## config.mk

```make
export PLATFORM = asap7
export DESIGN_NAME = interrupt_sequencer
export DESIGN_NICKNAME = d
export VERILOG_FILES = /design/src/rtl/interrupt_sequencer_pkg.sv /design/src/rtl/interrupt_sequencer.sv
export SDC_FILE = /design/constraint.sdc
export NUM_CORES = 1
export LEC_CHECK = 0
export ABC_AREA = 1
export BUFFER_PORTS_ARGS = -buffer_cell BUFx2_ASAP7_75t_R
export CORE_UTILIZATION = 56
export CORNER = BC
export DETAILED_ROUTE_END_ITERATION = 10
export GPL_ROUTABILITY_DRIVEN = 0
export HOLD_SLACK_MARGIN = 10.0
export PLACE_DENSITY = 0.86
export SLEW_MARGIN = 15
export SYNTH_ARGS = -nofsm -noshare
export SYNTH_HDL_FRONTEND = slang
export SYNTH_SLANG_ARGS = --single-unit
```

## constraint.sdc

```tcl
# times in ps, capacitances in fF
create_clock -name clk -period 360 [get_ports clk]
set_input_delay 72 -clock clk [delete_from_list [all_inputs] [get_ports clk]]
set_output_delay 72 -clock clk [all_outputs]
set_load 2 [all_outputs]
```

## src/rtl/interrupt_sequencer_pkg.sv

```systemverilog
// Shared 6801 core types: bus address classes, data-out selects, exception
// sequencer states and the interrupt vector indices.
package interrupt_sequencer_pkg;

  typedef enum logic [2:0] {
    idle_ad,
    fetch_ad,
    read_ad,
    write_ad,
    push_ad,
    pull_ad,
    int_hi_ad,
    int_lo_ad
  } addr_type;

  typedef enum logic [2:0] {
    md_lo_dout,
    pc_lo_dout,
    pc_hi_dout,
    ix_lo_dout,
    ix_hi_dout,
    acca_dout,
    accb_dout,
    cc_dout
  } dout_type;

  typedef enum logic [3:0] {
    IDLE,
    P_PCL,
    P_PCH,
    P_IXL,
    P_IXH,
    P_A,
    P_B,
    P_CC,
    WAIT,
    V_HI,
    V_LO,
    DONE
  } istate_type;

  // Vector index: address is {12'hFFF, index, lo_byte}.
  localparam logic [2:0] SCI_VEC   = 3'd0;
  localparam logic [2:0] TOF_VEC   = 3'd1;
  localparam logic [2:0] OCF_VEC   = 3'd2;
  localparam logic [2:0] ICF_VEC   = 3'd3;
  localparam logic [2:0] IRQ1_VEC  = 3'd4;
  localparam logic [2:0] SWI_VEC   = 3'd5;
  localparam logic [2:0] NMI_VEC   = 3'd6;
  localparam logic [2:0] RESET_VEC = 3'd7;

endpackage

```

## src/rtl/interrupt_sequencer.sv

```systemverilog
// 6801 exception entry sequencer: stacks PC/IX/A/B/CCR, optionally parks for
// WAI, then fetches the two vector bytes.
module interrupt_sequencer
  import interrupt_sequencer_pkg::*;
#(
  parameter logic [2:0] RESET_IV = RESET_VEC,
  parameter logic [2:0] NMI_IV   = NMI_VEC
) (
  input  logic       clk,
  input  logic       rst,
  input  logic       start,
  input  logic [2:0] start_iv,
  input  logic       wai_mode,
  input  logic       wake,
  input  logic [2:0] wake_iv,
  input  logic       stall,
  output addr_type   addr_ctrl,
  output logic [2:0] iv,
  output dout_type   dout_sel,
  output logic       sp_dec,
  output logic       pc_hi_load,
  output logic       pc_lo_load,
  output logic       set_i,
  output logic       busy,
  output logic       done
);

  if (RESET_IV == NMI_IV) begin : g_iv_clash
    $error("RESET_IV and NMI_IV must differ");
  end

  istate_type state;
  logic [2:0] iv_reg;
  logic       wai_reg;

  always_ff @(posedge clk or posedge rst) begin
    if (rst) begin
      state   <= IDLE;
      iv_reg  <= '0;
      wai_reg <= 1'b0;
    end else if (!stall) begin
      unique case (state)
        IDLE: begin
          if (start) begin
            iv_reg  <= start_iv;
            wai_reg <= wai_mode;
            state   <= (start_iv == RESET_IV) ? V_HI : P_PCL;
          end
        end
        P_PCL: state <= P_PCH;
        P_PCH: state <= P_IXL;
        P_IXL: state <= P_IXH;
        P_IXH: state <= P_A;
        P_A:   state <= P_B;
        P_B:   state <= P_CC;
        P_CC:  state <= wai_reg ? WAIT : V_HI;
        WAIT: begin
          if (wake) begin
            iv_reg <= wake_iv;
            state  <= V_HI;
          end
        end
        V_HI:    state <= V_LO;
        V_LO:    state <= DONE;
        DONE:    state <= IDLE;
        default: state <= IDLE;
      endcase
    end
  end

  logic push_st;
  logic hi_st;
  logic lo_st;
  logic done_st;

  // Strobes are masked by stall so each fires once, on the advancing cycle.
  always_comb begin
    addr_ctrl = idle_ad;
    dout_sel  = md_lo_dout;
    push_st   = 1'b0;
    hi_st     = 1'b0;
    lo_st     = 1'b0;
    done_st   = 1'b0;
    unique case (state)
      P_PCL: begin addr_ctrl = push_ad; dout_sel = pc_lo_dout; push_st = 1'b1; end
      P_PCH: begin addr_ctrl = push_ad; dout_sel = pc_hi_dout; push_st = 1'b1; end
      P_IXL: begin addr_ctrl = push_ad; dout_sel = ix_lo_dout; push_st = 1'b1; end
      P_IXH: begin addr_ctrl = push_ad; dout_sel = ix_hi_dout; push_st = 1'b1; end
      P_A:   begin addr_ctrl = push_ad; dout_sel = acca_dout;  push_st = 1'b1; end
      P_B:   begin addr_ctrl = push_ad; dout_sel = accb_dout;  push_st = 1'b1; end
      P_CC:  begin addr_ctrl = push_ad; dout_sel = cc_dout;    push_st = 1'b1; end
      V_HI:  begin addr_ctrl = int_hi_ad; hi_st = 1'b1; end
      V_LO:  begin addr_ctrl = int_lo_ad; lo_st = 1'b1; end
      DONE:  done_st = 1'b1;
      default: ;
    endcase
    sp_dec     = push_st & ~stall;
    pc_hi_load = hi_st & ~stall;
    set_i      = hi_st & ~stall;
    pc_lo_load = lo_st & ~stall;
    done       = done_st & ~stall;
    busy       = (state != IDLE);
  end

  assign iv = iv_reg;

endmodule

```

==> results of run 1 <==
## worst max-delay path: cells and delay by family (launching register included)
| kind | cells | cell delay, ps |
|---|---|---|
| AND/OR/NAND/NOR | 3 | 76 |
| flip-flops | 1 | 75 |
| buffers and inverters | 1 | 15 |
## cell usage in the layout (no fill, tap or decap)
master	instances
AND2x2	1
INVx8	1
BUFx2	29
AND4x1	1
DFFASRHQNx1	8
INVx2	2
AND3x1	5
AOI211x1	3
OA21x2	1
TIEHIx1	8
NAND3x2	1
NAND2x1	13
OAI21x1	2
OA211x2	1
INVx1	13
NOR2x2	1
INVx3	1
NAND2x2	6
AOI21x1	10
NAND3x1	2
AO21x1	2
NOR2x1	19
## metal layers
metal	vias up	part of all wire, %	global-route usage, %
M1	360	-	-
M2	451	36	14.1
M3	60	47	12.4
M4	19	9.3	1.70
M5	0	7.4	4.41
M6	0	0	0
M7	-	0	0
## cell usage after synthesis
| library cell | count |
|---|---|
| TIEHIx1 | 1 |
| DFFASRHQNx1 | 8 |
| OA211x2 | 1 |
| AND4x1 | 1 |
| AND2x2 | 1 |
| NAND3x1 | 2 |
| NOR2x2 | 1 |
| BUFx2 | 1 |
| AO21x1 | 2 |
| AND3x1 | 5 |
| INVx2 | 2 |
| NAND2x1 | 13 |
| AOI211x1 | 3 |
| NAND2x2 | 6 |
| INVx8 | 1 |
| INVx3 | 1 |
| AOI21x1 | 10 |
| OAI21x1 | 2 |
| INVx1 | 13 |
| NOR2x1 | 19 |
| NAND3x2 | 1 |
| OA21x2 | 1 |
| BUFx6f | 1 |
## logic make-up after synthesis
logic type	count (synthesis)
AND/OR/NAND/NOR	49
other	1
flip-flops	8
AO/OA/AOI/OAI	19
buffers and inverters	19
## power by group through the flow
stage,Combinational (mW),Clock [mW],Sequential (mW)
2_1_floorplan,0.195,0,0.0729
3_3_place_gp,0.224,0,0.0821
3_5_place_dp,0.226,0,0.0829
4_1_cts,0.227,0.0230,0.0822
5_1_grt,0.236,0.0245,0.0833
6_report,0.226,0.0232,0.0819
## cell type report
cell class              instances  area (µm²)  share of cell area (%)
well taps                      32       0.933                    6.34
inverters                      17       0.904                    6.14
flip-flops and latches          8        3.03                    20.6
clock buffers                   3       0.219                    1.49
repair buffers                 26        1.90                    12.9
multi-input cells              68        7.38                    50.1
tie cells                       8       0.350                    2.38
## stage by stage
step / utilization (%) / instance area (µm²) / power (mW) / hold WS, ps / instances
finish: 76.0 / 14.7 / 0.331 / 48.3 / 162
global placement: 74.8 / 14.5 / 0.306 / 47.9 / 159
floorplan: - / 11.9 / 0.268 / 48.4 / 103
global route: 76.0 / 14.7 / 0.343 / 50.6 / 162
CTS: 76.0 / 14.7 / 0.332 / 49.0 / 162
detailed placement: 74.8 / 14.5 / 0.309 / 48.6 / 159
## how the worst max path moves through the flow
stage	startpoint	slack [ps]	end
2_1_floorplan	state[2]	137	set_i
3_3_place_gp	state[3]	126	pc_lo_load
3_5_place_dp	state[3]	125	pc_lo_load
4_1_cts	state[3]	94	pc_lo_load
5_1_grt	state[1]	88	addr_ctrl[2]
6_report	state[3]	92	pc_lo_load
==> out/results.ini, run 1 <==
[status]
status=finished clean

[setup_path]
critPathArrivalTime_ps=196
timing.rr.start=state[3]
critPathRequiredTime_ps=288
path_cells=NOR2x2 -> AND3x1 -> AND2x2 -> BUFx2
critPathMaxFanout=9
r2r_slack_ps=166
cp-start-kind=register
cp_slowest_stage_delay_ps=75
worst_setup_path_end_kind=primary output
r2r_cells=6
cp_slowest_cell=DFFASRHQNx1
r2r-end=iv[0]
crit_type=reg2out

[detailed_routing]
routed_wirelength_um=216
firstDrtPassIters=2
drt-initial-drc-count=7
detail_route.wl_per_cell_um=1.33
drc_errors=0
vias_per_cell=5.49
drtAntennaViolNets=0
wl_m4_um=20
m3_length_um=101
wirelength_m2_um=78
vias=890

[floorplanning]
num_rows=16
fp.dieW_um=6.55
ioPinCount=27
die_area_um2=42.9
start_util_pct=59.8
core-area_um2=19.4
fp.dieH_um=6.55

[sta]
worst_pin_slew_ps=81.5
final_hold_viol_count=0
min_period_ps=268
drv_slew=0
fin_worst_skew_ps=1.56
setup_viol_count_final=0
rsz0062_at_grt=no
slew_headroom_pct=74.5
final.setup.tns_ps=0
max_freq_mhz=3730
period_share_pct=74.4
fin_ws_ps=92.2

[cts]
clock_latency_ps=28
cts_made_buffers=3
cts_hold_buffers=0
cts_tree=done
htree_levels=1
clock-root-buffer=BUFx2
clockBufferDepth=2
cts.sinks=8
clk_pin_slew_ps=12
post_cts_resized=0
cts_setup_buffers=0

[logic_synthesis]
ys_ff_latch=8
ys_seq_area_share_pct=26.2
synth.distinct_cells=23
yosysTopAreaCell=DFFASRHQNx1
synth-adder-area-share_pct=0
postSynthAreaPerCell_um2=0.121
ys.warnings.count=1
synth_comb_area_leader=simple AND/OR/NAND/NOR gates
syn_area_um2=11.6
synth_xor_xnor_area_share_pct=0
synth_top_area_share_pct=26.2
synth-simple-area-share_pct=43.7
synth_compound_gate_area_share_pct=20.0
synthCells=96
netlist_top_cells_area=DFFASRHQNx1 26%, NOR2x1 14%, AOI21x1 10%

[pwr]
power.internal_uw=151
power_leakage_nw=7.43
switching_share_pct=54.3
power_frac_comb_pct=68.2
switching_power_uw=180
p_per_area_mw_per_mm2=22500
ir_drop_uv=5670
seq_power_share_pct=24.8
clockPowerShare_pct=7.0

[hold_path]
worstHoldStart=iv[1]
hold_class=reg2reg
holdPathStages=3
hold-path-endpoint=iv[1]

[global_routing]
grtUsageTotal_pct=6.64
overflow=0
grt_max_degree=10
grt_pass1_wl_um=356
grt_pass1_vias=865

[final_layout]
area_growth_pct=27.1
antenna_cells=0
fin_nets=144
drive_above_1_share_pct=33.8
n_fill_cell=102
largest_reg_flops=4

[placed_design]
io_buffers=26
dp.final_hpwl_um=185
post-place-ws_ps=125

[run]
cap_violations=0

Power figures use the tool's default switching activity.
==> inputs of run 2 (changes only) <==
--- a/config.mk
+++ b/config.mk
@@ -7,12 +7,12 @@
 export LEC_CHECK = 0
 export ABC_AREA = 1
 export BUFFER_PORTS_ARGS = -buffer_cell BUFx2_ASAP7_75t_R
-export CORE_UTILIZATION = 56
+export CORE_UTILIZATION = 47
 export CORNER = BC
 export DETAILED_ROUTE_END_ITERATION = 10
 export GPL_ROUTABILITY_DRIVEN = 0
 export HOLD_SLACK_MARGIN = 10.0
-export PLACE_DENSITY = 0.86
+export PLACE_DENSITY = 0.77
 export SLEW_MARGIN = 15
 export SYNTH_ARGS = -nofsm -noshare
 export SYNTH_HDL_FRONTEND = slang
==> constraint.sdc (replaced) <==
# times in ps, capacitances in fF
create_clock -name clk -period 220 [get_ports clk]
set_input_delay 44 -clock clk [delete_from_list [all_inputs] [get_ports clk]]
set_output_delay 44 -clock clk [all_outputs]
set_load 2 [all_outputs]
==> run 2 against run 1 <==
Compared with the run above:
- clock skew decreased by 0.18 ps
- routed wire length fell by 0.46%
- register-to-register slack got worse by 130 ps
- die area rose by 13%
- hold slack got worse by 23 ps
- critical path type unchanged
- largest power group unchanged
==> out/results.ini, run 2 (synthesis gave the netlist of run 1 again) <==
[sta]
drv_slew=0  ; unchanged
period_share_pct=96.3
max_freq_mhz=4720
fin_worst_skew_ps=1.37  ; -0.184 ps
final.setup.tns_ps=0  ; unchanged
final_hold_viol_count=0  ; unchanged
rsz0062_at_grt=no
slew_headroom_pct=78.8  ; +4.3 points
worst_hold_slack_ps=25.7  ; -22.6 ps
worst_pin_slew_ps=67.9  ; -13.7 ps
min_period_ps=212
setup_viol_count_final=0  ; unchanged

[final_layout]
seqCellArea_um2=3.03  ; unchanged
fin_nets=149  ; +3.5%
mostFrequentLayoutCells=29 x BUFx2, 19 x NOR2x1, 13 x NAND2x1
layout_commonest_cell=BUFx2
multi_input_area_um2=7.38  ; unchanged
fin_cells=171  ; +5.6%
antenna_cells=0  ; unchanged
area_growth_pct=32.0
largest_reg_flops=4  ; unchanged
drive_above_1_share_pct=37.0  ; +3.2 points
n_fill_cell=144  ; +41%

[cts]
clock-root-buffer=BUFx2
clock_latency_ps=27  ; about the same
clk_pin_slew_ps=11  ; about the same
clockBufferDepth=2  ; unchanged
htree_levels=1  ; unchanged
cts_made_buffers=3  ; unchanged
cts_tree=done
cts.sinks=8  ; unchanged

[detailed_routing]
drc_errors=0  ; unchanged
vias_per_cell=5.13  ; -6.5%
routed_wirelength_um=215  ; -0.46%
drtAntennaViolNets=0  ; unchanged
wirelength_m2_um=80  ; +2.6%
firstDrtPassIters=2  ; unchanged
m3_length_um=107  ; +5.9%
wl_m4_um=12  ; -40%
detail_route.wl_per_cell_um=1.26  ; -5.7%
drt-initial-drc-count=17  ; +10
vias=878  ; -1.3%

[global_routing]
grt_pass1_vias=897  ; +3.7%
grtUsageTotal_pct=5.99  ; -0.65 points
grt_pass1_wl_um=376  ; +5.6%
grt_max_degree=10  ; unchanged
overflow=0  ; unchanged

[pwr]
power_leakage_nw=7.84  ; +5.5%
ir_drop_uv=10200  ; +80%
total_power_uw=563  ; +70%
p_per_area_mw_per_mm2=36900  ; +64%

[setup_path]
critPathArrivalTime_ps=168  ; -28 ps
crit_type=reg2out
critPathMaxFanout=5  ; -4
critPathRequiredTime_ps=176  ; -112 ps
worst_setup_path_end_kind=primary output
cp-start-kind=register

[placed_design]
dp.final_hpwl_um=191  ; +3.0%
io_buffers=26  ; unchanged
post-place-cells=166  ; +4.4%

[floorplanning]
num_rows=18  ; +2
start_util_pct=48.5  ; -11 points
core-area_um2=23.9  ; +23%
die_area_um2=48.5  ; +13%
fp.dieW_um=6.96  ; +6.4%
fp.dieH_um=6.96  ; +6.4%
ioPinCount=27  ; unchanged

[status]
status=finished clean

[hold_path]
hold_class=in2async

[run]
cap_violations=0  ; unchanged

run 2: path summary, 6_finish.rpt:
path                          start      endpoint  slack (ps)  cells past startpoint
setup / recovery           state[0]  addr_ctrl[2]           8                      5
min in group clk           wai_mode       wai_reg          40                      3
setup reg to reg           state[3]         iv[2]          37                      6
hold / removal                  rst         iv[0]          26                      2
max in group asynchronous       rst      state[0]         184                      2
hold reg to reg               iv[1]         iv[1]          48                      3
run 2: power by group:
part | internal, mW | switching (mW)
Combinational | 0.153 | 0.256
Clock | 0.0182 | 0.0173
Sequential | 0.0937 | 0.0252
run 2: layout make-up:
cell class / instances / share of cell area, %
Tap cell: 36 / 6.87
Tie cell: 8 / 2.29
Timing Repair Buffer: 31 / 15.3
Sequential cell: 8 / 19.8
Clock buffer: 3 / 1.43
Inverter: 17 / 6.01
Multi-Input combinational cell: 68 / 48.3
run 2: through the flow:
| step | util (%) | setup slack, ps | cell area [µm²] |
|---|---|---|---|
| final | 64.0 | 8.18 | 15.3 |
| after global routing | 64.0 | 2.09 | 15.3 |
| after CTS | 63.2 | 4.47 | 15.1 |
| after detailed placement | 62.3 | 35.1 | 14.9 |
| after global placement | 62.3 | 35.9 | 14.9 |
| after floorplan | - | 24.5 | 11.9 |
run 2: per-layer routing:
layer  GRT usage (%)  share of wire, %  up-vias
M7                 0                 0        -
M6                 0                 0        0
M5              3.13               7.0        0
M4              2.21               5.6       14
M3              12.2                50       46
M2              11.8                37      448
M1                 -                 -      370
run 2: worst max-delay path, cell delays in order (launching register included):
cell and delay [ps]:
DFFASRHQNx1 57, NOR2x1 20, INVx2 13, AO21x1 18
OA21x2 17, BUFx2 14
run 2: timing repair:
item                                   CTS  global route
setup buffers                            0             2
setup endpoints to repair                0             2
resized for setup                        0             1
hold buffers                             0             0
endpoints found under the hold margin    0             0
==> inputs of run 3 (changes only) <==
--- a/config.mk
+++ b/config.mk
@@ -5,14 +5,13 @@
 export SDC_FILE = /design/constraint.sdc
 export NUM_CORES = 1
 export LEC_CHECK = 0
-export ABC_AREA = 1
 export BUFFER_PORTS_ARGS = -buffer_cell BUFx2_ASAP7_75t_R
-export CORE_UTILIZATION = 47
+export CORE_UTILIZATION = 45
 export CORNER = BC
 export DETAILED_ROUTE_END_ITERATION = 10
 export GPL_ROUTABILITY_DRIVEN = 0
 export HOLD_SLACK_MARGIN = 10.0
-export PLACE_DENSITY = 0.77
+export PLACE_DENSITY = 0.76
 export SLEW_MARGIN = 15
 export SYNTH_ARGS = -nofsm -noshare
 export SYNTH_HDL_FRONTEND = slang
==> run 3 against run 2 <==
Compared with the run above:
- count of clock-buffer cells in the layout unchanged
- routed wire length increased by 0.47%
- setup slack worse by 1.8 ps
- register-to-register slack improved by 7 ps
- clock power increased by 6.7%
- maximum frequency fell by 0.85%
- hold slack worse by 0.59 ps
- die area decreased by 9.6%
- critical endpoint is now set_i
==> out/results.ini, run 3 <==
[global_routing]
grt_pass1_vias=829  ; -7.6%
overflow=0  ; unchanged
grt_max_degree=15  ; +5
grtUsageTotal_pct=6.51  ; +0.52 points
grt_pass1_wl_um=343  ; -8.8%

[logic_synthesis]
ys.warnings.count=1  ; unchanged
synthCells=81  ; -16%
yosysTopAreaCell=DFFASRHQNx1
synth.distinct_cells=22  ; -4.3%
synth_ff_type=DFFASRHQNx1
postSynthAreaPerCell_um2=0.119  ; -1.6%
synth_common_cells=11 x INVx1, 10 x AND2x2, 10 x AO21x1, 8 x DFFASRHQNx1, 8 x OA21x2
ys_ff_latch=8  ; unchanged
synthArstFlopShare_pct=100  ; unchanged
ys_seq_area_share_pct=31.6  ; +5.4 points
syn_area_um2=9.61  ; -17%
netlist_top_cells_area=DFFASRHQNx1 32%, AND2x2 9.1%, AO21x1 9.1%
synth_top_area_share_pct=31.6  ; +5.4 points
yosysMostFrequentCell=INVx1

[cts]
cts_tree=done
cts.sinks=8  ; unchanged
post_cts_resized=0  ; unchanged
clk_pin_slew_ps=12  ; about the same
clock-root-buffer=BUFx2
cts_made_buffers=3  ; unchanged
clock_latency_ps=28  ; about the same
cts_setup_buffers=0  ; unchanged
cts_hold_buffers=0  ; unchanged
htree_levels=1  ; unchanged
clockBufferDepth=2  ; unchanged

[setup_path]
timing.rr.start=state[2]
cp-start-kind=register
critPathMaxFanout=9  ; +4
critPathRequiredTime_ps=176  ; about the same
r2r_slack_ps=44  ; +7 ps
worst_setup_path_end_kind=primary output
critPathArrivalTime_ps=170  ; +2 ps
r2r_cells=4  ; -2
r2r-end=state[3]
crit_type=reg2out

[floorplanning]
start_util_pct=48.5  ; about the same
fp.dieW_um=6.62  ; -4.9%
num_rows=16  ; -2
core-area_um2=19.8  ; -17%
die_area_um2=43.8  ; -9.6%
fp.dieH_um=6.62  ; -4.9%
ioPinCount=27  ; unchanged

[detailed_routing]
detail_route.wl_per_cell_um=1.49  ; +18%
routed_wirelength_um=216  ; +0.47%
vias_per_cell=5.92  ; +15%
vias=858  ; -2.3%
drc_errors=0  ; unchanged
drt-initial-drc-count=14  ; -3
firstDrtPassIters=4  ; +2
drtAntennaViolNets=0  ; unchanged

[placed_design]
io_buffers=26  ; unchanged
post-place-ws_ps=39.3  ; +4.27 ps
dp.final_hpwl_um=171  ; -10%

[sta]
max_freq_mhz=4680  ; -0.85%
worst_hold_slack_ps=25.1  ; -0.586 ps
final.setup.tns_ps=0  ; unchanged
setup_viol_count_final=0  ; unchanged
final_hold_viol_count=0  ; unchanged
period_share_pct=97.1  ; +0.82 points
worst_pin_slew_ps=64.2  ; -3.67 ps
min_period_ps=214  ; +1.81 ps
rsz0062_at_grt=no
fin_worst_skew_ps=1.16  ; -0.218 ps
fin_ws_ps=6.38  ; -1.81 ps
drv_slew=0  ; unchanged
slew_headroom_pct=79.9  ; +1.1 points

[final_layout]
fin_nets=127  ; -15%
multi_input_area_um2=5.53  ; -25%
drive_above_1_share_pct=46.0  ; +9.0 points
seqCellArea_um2=3.03  ; unchanged
mostFrequentLayoutCells=29 x BUFx2, 11 x INVx1, 10 x AND2x2, 10 x AO21x1
antenna_cells=0  ; unchanged
largest_reg_flops=4  ; unchanged
n_fill_cell=123  ; -15%
layout_commonest_cell=BUFx2
area_growth_pct=30.4

[status]
status=finished clean

[pwr]
power_leakage_nw=6.47  ; -18%
p_per_area_mw_per_mm2=39400  ; +6.7%
total_power_uw=493  ; -13%
ir_drop_uv=9510  ; -7.0%

[hold_path]
hold_class=in2async

[run]
cap_violations=0  ; unchanged

run 3: how the worst max path moves through the flow:
| stage | depth (start not counted) | startpoint | slack (ps) | end |
|---|---|---|---|---|
| after floorplan | 4 | state[3] | 40 | set_i |
| after global placement | 4 | state[1] | 43 | pc_lo_load |
| after detailed placement | 4 | state[0] | 39 | set_i |
| after CTS | 4 | state[0] | 7 | set_i |
| after global routing | 4 | state[0] | 0.5 | set_i |
| final | 4 | state[0] | 6 | set_i |
run 3: cell families after synthesis:
family / Yosys count / synth area share [%]
and+or+nand+nor: 33 / 32.0
AOI/OAI and AO/OA: 23 / 25.5
buffers and inverters: 16 / 10.5
DFF: 8 / 31.6
other: 1 / 0.455
run 3: metal layers:
metal  vias up  routed length, µm  share of wire, %  GRT usage (%)
M3          59                104                48           12.4
M6           0                  0                 0              0
M7           -                  0                 0              0
M4          19                 21               9.7           2.55
M1         335                  -                 -              -
M5           0                 20               9.3           5.42
M2         445                 69                32           11.9
run 3: metrics by stage:
stage / util [%] / instance area, µm² / instances
global placement: 62.1 / 12.3 / 142
floorplan: - / 9.91 / 88
detailed placement: 62.1 / 12.3 / 142
finish: 63.2 / 12.5 / 145
CTS: 63.2 / 12.5 / 145
global route: 63.2 / 12.5 / 145
run 3: worst max-delay path, stage by stage, from the launching register on:
cell and delay, ps:
DFFASRHQNx1 64, INVx1 20, AND2x2 19, AND3x1 20, BUFx2 16
run 3: cell type report:
type / count / area share, %
flip-flops and latches: 8 / 24.2
repair buffers: 27 / 15.8
multi-input cells: 56 / 44.1
inverters: 11 / 3.84
tie cells: 8 / 2.79
clock buffers: 3 / 1.75
well taps: 32 / 7.45
run 3: report_power, final:
group	switching, mW	internal [mW]	total [mW]
Combinational	0.153	0.168	0.321
Sequential	0.0363	0.0972	0.133
Clock	0.0197	0.0183	0.0380
